<file path="src/rtl/pe_pkg.sv">
// Shared lane/beat geometry for the pack/unpack pipeline stages.
package pe_pkg;

  localparam int unsigned PE_LANES = 8;
  localparam int unsigned PE_W     = 64;
  localparam int unsigned PE_HW    = 32;

  typedef logic [PE_W-1:0]           pe_lane_t;
  typedef pe_lane_t [PE_LANES-1:0]   pe_beat_t;
  typedef logic [PE_HW-1:0]          pe_half_t;

endpackage

</file>
<file path="src/rtl/pe_pk32bit.sv">
// Packs the low words of two consecutive 8-lane beats into one dense beat,
// with optional duplicated-word checking and padded flush of an odd beat.
module pe_pk32bit
  import pe_pkg::*;
#(
  parameter bit       CHECK_DUP = 1'b1,
  parameter pe_half_t PAD       = '0
) (
  input  logic                             CLK,
  input  logic                             RST,
  input  logic [PE_LANES-1:0][PE_W-1:0]    PEPKIN,
  input  logic                             D_VALID,
  input  logic                             FLUSH,
  input  logic                             ERR_CLR,
  output logic [PE_LANES-1:0][PE_W-1:0]    PEPKOUT,
  output logic                             Q_VALID,
  output logic                             Q_PARTIAL,
  output logic [PE_LANES-1:0]              DUP_ERR
);

  typedef enum logic {EVEN, ODD} phase_t;

  phase_t phase;
  logic   load;
  logic   emit_pair;
  logic   emit_held;
  logic   emit_new;

  // Decode the four phase/input cases once; every lane shares them.
  always_comb begin
    load      = 1'b0;
    emit_pair = 1'b0;
    emit_held = 1'b0;
    emit_new  = 1'b0;
    unique case (phase)
      EVEN: begin
        load     = D_VALID && !FLUSH;
        emit_new = D_VALID && FLUSH;
      end
      ODD: begin
        emit_pair = D_VALID;
        emit_held = !D_VALID && FLUSH;
      end
    endcase
  end

  always_ff @(posedge CLK or posedge RST) begin
    if (RST) begin
      phase     <= EVEN;
      Q_VALID   <= 1'b0;
      Q_PARTIAL <= 1'b0;
    end else begin
      Q_VALID   <= emit_pair || emit_held || emit_new;
      Q_PARTIAL <= emit_held || emit_new;
      unique case (phase)
        EVEN: if (load)                    phase <= ODD;
        ODD:  if (emit_pair || emit_held)  phase <= EVEN;
      endcase
    end
  end

  for (genvar i = 0; i < PE_LANES; i++) begin : g_lane
    pe_half_t lo;
    pe_half_t hi;
    pe_half_t hold;
    pe_lane_t out_q;
    logic     err_q;
    logic     mismatch;

    assign lo       = PEPKIN[i][PE_HW-1:0];
    assign hi       = PEPKIN[i][PE_W-1:PE_HW];
    assign mismatch = CHECK_DUP && D_VALID && (hi != lo);

    always_ff @(posedge CLK or posedge RST) begin
      if (RST) begin
        hold  <= '0;
        out_q <= '0;
        err_q <= 1'b0;
      end else begin
        if (load)
          hold <= lo;

        if (emit_pair)
          out_q <= {lo, hold};
        else if (emit_held)
          out_q <= {PAD, hold};
        else if (emit_new)
          out_q <= {PAD, lo};

        // A fresh mismatch outranks a same-cycle clear.
        if (mismatch)
          err_q <= 1'b1;
        else if (ERR_CLR)
          err_q <= 1'b0;
      end
    end

    assign PEPKOUT[i] = out_q;
    assign DUP_ERR[i] = err_q;
  end

endmodule

</file>
<file path="config.mk">
export PLATFORM = ihp-sg13g2
export DESIGN_NAME = pe_pk32bit
export DESIGN_NICKNAME = d
export VERILOG_FILES = /design/src/rtl/pe_pkg.sv /design/src/rtl/pe_pk32bit.sv
export SDC_FILE = /design/constraint.sdc
export NUM_CORES = 2
export LEC_CHECK = 0
export ABC_AREA = 1
export BUFFER_PORTS_ARGS = -buffer_cell sg13g2_buf_2
export CAP_MARGIN = 0
export CORE_ASPECT_RATIO = 1.75
export CORE_MARGIN = 20
export CORE_UTILIZATION = 54
export DETAILED_ROUTE_END_ITERATION = 12
export PLACE_DENSITY_LB_ADDON = 0.3
export SYNTH_ARGS = -nofsm -noshare
export SYNTH_HDL_FRONTEND = slang
export SYNTH_SLANG_ARGS = --single-unit
</file>
<file path="constraint.sdc">
create_clock -name CLK -period 21.5 [get_ports CLK]
set_clock_uncertainty 0.05 [all_clocks]
set_input_delay 4.3 -clock CLK [delete_from_list [all_inputs] [get_ports CLK]]
set_output_delay 4.3 -clock CLK [all_outputs]
set_load 0.005 [all_outputs]
</file>
==> results.md <==
- Post-layout nets: 5780
- DP Area: ~75000 µm²
- Fin. Hold Viols: 0
- Clk Tree Root Cell: buf_16
- Core footprint: 122000 µm²
- Post-cts resize count: 0
- Post-route cell area: a little over 80000 µm²
- Detailed-route wire length: between 150000 and 200000 µm
- PD cells: 71.2 nW/µm²
- GRT Resource Usage Total: 14.3%
- I/O Buffers: between 1000 and 1500
- Initial antenna violation count: 0
- Sw frac: between 20% and 30%
- Max Cap Viol: 0
- Bufs on Longest Clock Path: 3
- Leakage: 3160 nW
- Critical path fanouts, max: 8
- Placed wire-length estimate: 144000 µm
- Clock power frac: a little under a quarter
- CP Capture Type: async pin
- Layout cell share with drive strength beyond 1: 22.3%
- Post-synth cell types: 20
- Critical Path Max Stage Delay: 0.26 ns
- Slew @ Worst Pin: 0.471 ns
- Sequential area share after synthesis: 57.2%
- Diode count: 0
- Worst Path Required: 21.61 ns
- Die Ht: 505 µm
- Part of the power in registers: 54.2%
- Failing checks: max-fanout violations
- Syn-to-layout area delta: 21.6%
- WP buf/inv: 12
- Clk pin slew, worst setup/hold paths: 0.02 ns
- Pre-CTS WS: 14.46 ns
- Mean Syn Cell Area: about 17 µm²
- YS warnings: 1
- Routed Antenna Nets: 0
- First-pass GRT wire length: 253000 µm
- Number of global-route vias before repair: 31800
- Row count: 122
- Setup TNS: 0 ns
- Via density per instance: 6.05
- Worst hold-check path type: register to register
- Die X-Extent: 306 µm
- Outcome: finished with violations
- Max-fanout violation count: 1
- Cell Int Power: 4.31 mW
- Logic pwr share: 23.1%
- Final GP Congestion: 0.648
- CTS tree: built
- Grt total ovfl: 0
- Synthesized instance count: just under 4000
- Most used cell, CP: buf_1
- CTS H-tree lvls: 4
- Total clock sinks: 779
- CTS Buf Count: 115
- Slowest CP cell: buf_1
- Critical-path cell list: buf_2, inv_1, buf_1, buf_1, buf_1, buf_1, buf_1, buf_1, buf_1, buf_1, buf_1, buf_1
- I/O pin count: 1039
- Die area: 154000 µm²
- CTS Hold Bufs: 0
- Clk Latency, worst-skew pair: roughly 0.34 ns
- Psw: about 1.5 mW
- Slack of the critical path: 14.80 ns
- First drt pass iteration count: 5
- Post-CTS setup buffers: 0
- Fmax: 0.149 GHz
- Syn_nets: 4462
- Max_slew headroom: 81.2%
- Vias: 31900
- Fin. max-slew vios: 0
- Largest net degree at the start of global routing: 17
- Tcrit/Tclk final: 31.2%
- Initial DRC Count: roughly 1900
- Crit path launch type: input pin
- Well Taps: 0
- Critical Path AT: 6.81 ns
- Top delay family on crit path: buffers and inverters
- Final Critical Period: 6.70 ns
- Post-Synthesis Cell Area: 66700 µm²
- Number of remaining DRC errors: 0
- Fill cells: 5921
- Setup CP Type: input pin to async pin
- Initial Utilization: 54.5%
- Final setup viols: 0
- WL/cell: 33.1 µm
- RSZ-0062 raised after global routing: no
- Yosys reg bits: 779
- Maximum vdd drop: 2.31 mV
worst paths after layout:
path / startpoint / endpoint / slack, ns / depth (start not counted)
setup reg to reg: phase / g_lane[1].out_q[39] / 19.16 / 14
min in group asynchronous: RST / g_lane[2].out_q[41] / 4.26 / 2
max in group CLK: D_VALID / g_lane[1].out_q[39] / 15.34 / 15
setup / recovery: RST / g_lane[6].out_q[60] / 14.80 / 12
hold reg to reg: g_lane[5].hold[15] / g_lane[5].hold[15] / 0.24 / 2
hold / removal: g_lane[5].hold[15] / g_lane[5].hold[15] / 0.24 / 2
stage by stage:
stage	std cells	hold WS, ns	total power, mW	util [%]
after global routing	5276	0.238	6.01	66.3
after detailed placement	5146	0.231	4.45	61.4
after global placement	5146	0.226	4.41	61.4
final	5276	0.237	5.77	66.3
after CTS	5276	0.222	5.77	66.3
after floorplan	3945	0.218	3.96	-
power groups by stage:
stage | clock network [mW] | logic, mW | registers (mW)
finish | 1.31 | 1.33 | 3.13
detailed placement | 0 | 1.32 | 3.13
floorplan | 0 | 0.763 | 3.19
global placement | 0 | 1.29 | 3.12
CTS | 1.31 | 1.33 | 3.13
global route | 1.36 | 1.48 | 3.17
per-layer routing:
| metal | up-vias | share of wire [%] | routed length (µm) | track usage (%) |
|---|---|---|---|---|
| Metal1 | 15900 | - | - | - |
| Metal2 | 15000 | 49 | 85700 | 34.1 |
| Metal3 | 951 | 47 | 82300 | 23.7 |
| Metal4 | 8 | 3.9 | 6800 | 0.226 |
| Metal5 | - | 0.059 | 104 | 0 |
cells in the mapped netlist, drive strengths merged:
cell type	number	area, µm²
o21ai	722	6550
dfrbpq	779	38200
nor2	163	1180
buf	284	4160
nand2	917	6670
nor2b	17	158
inv	535	2930
mux2	48	871
xnor2	223	3240
a22oi	256	2780
nand2b	1	9.07
final cells by class:
class	instances	area (µm²)	share of cell area, %
clock buffer	130	5900	7.27
inverter	535	2930	3.61
multi-input combinational	2347	21500	26.5
sequential	779	38200	47.0
timing repair buffer	1485	12700	15.6
cells by family after synthesis:
logic type                share of synthesized area (%)
muxes                                              1.31
xor gates and xnor gates                           4.85
and+or+nand+nor                                    12.0
AOI/OAI and AO/OA                                  14.0
DFF                                                57.2
buffers and inverters                              10.6
flip-flops by register name (all words and copies together) (netlist names):
name / count
g_lane.out_q: 512
g_lane.hold: 256
g_lane.err_q: 8
Q_PARTIAL: 1
Q_VALID: 1
phase: 1
layout by cell type (no fill, tap or decap), drive strengths merged:
cell type / n
a22oi: 256
nand2b: 1
dfrbpq: 779
nand2: 917
xnor2: 223
mux2: 48
buf: 1615
o21ai: 722
nor2: 163
nor2b: 17
inv: 535
worst register-to-register path, stage by stage (launching register included):
cell and delay, ns:
dfrbpq_1 0.22, nand2_2 0.12, nand2_2 0.14, inv_8 0.05, nand2_2 0.10, inv_4 0.07
buf_1 0.16, buf_1 0.18, buf_1 0.21, buf_1 0.19, buf_1 0.20, buf_1 0.20
buf_1 0.19, nand2_1 0.09, o21ai_1 0.05
No activity file was read; power rests on OpenSTA's default activity.
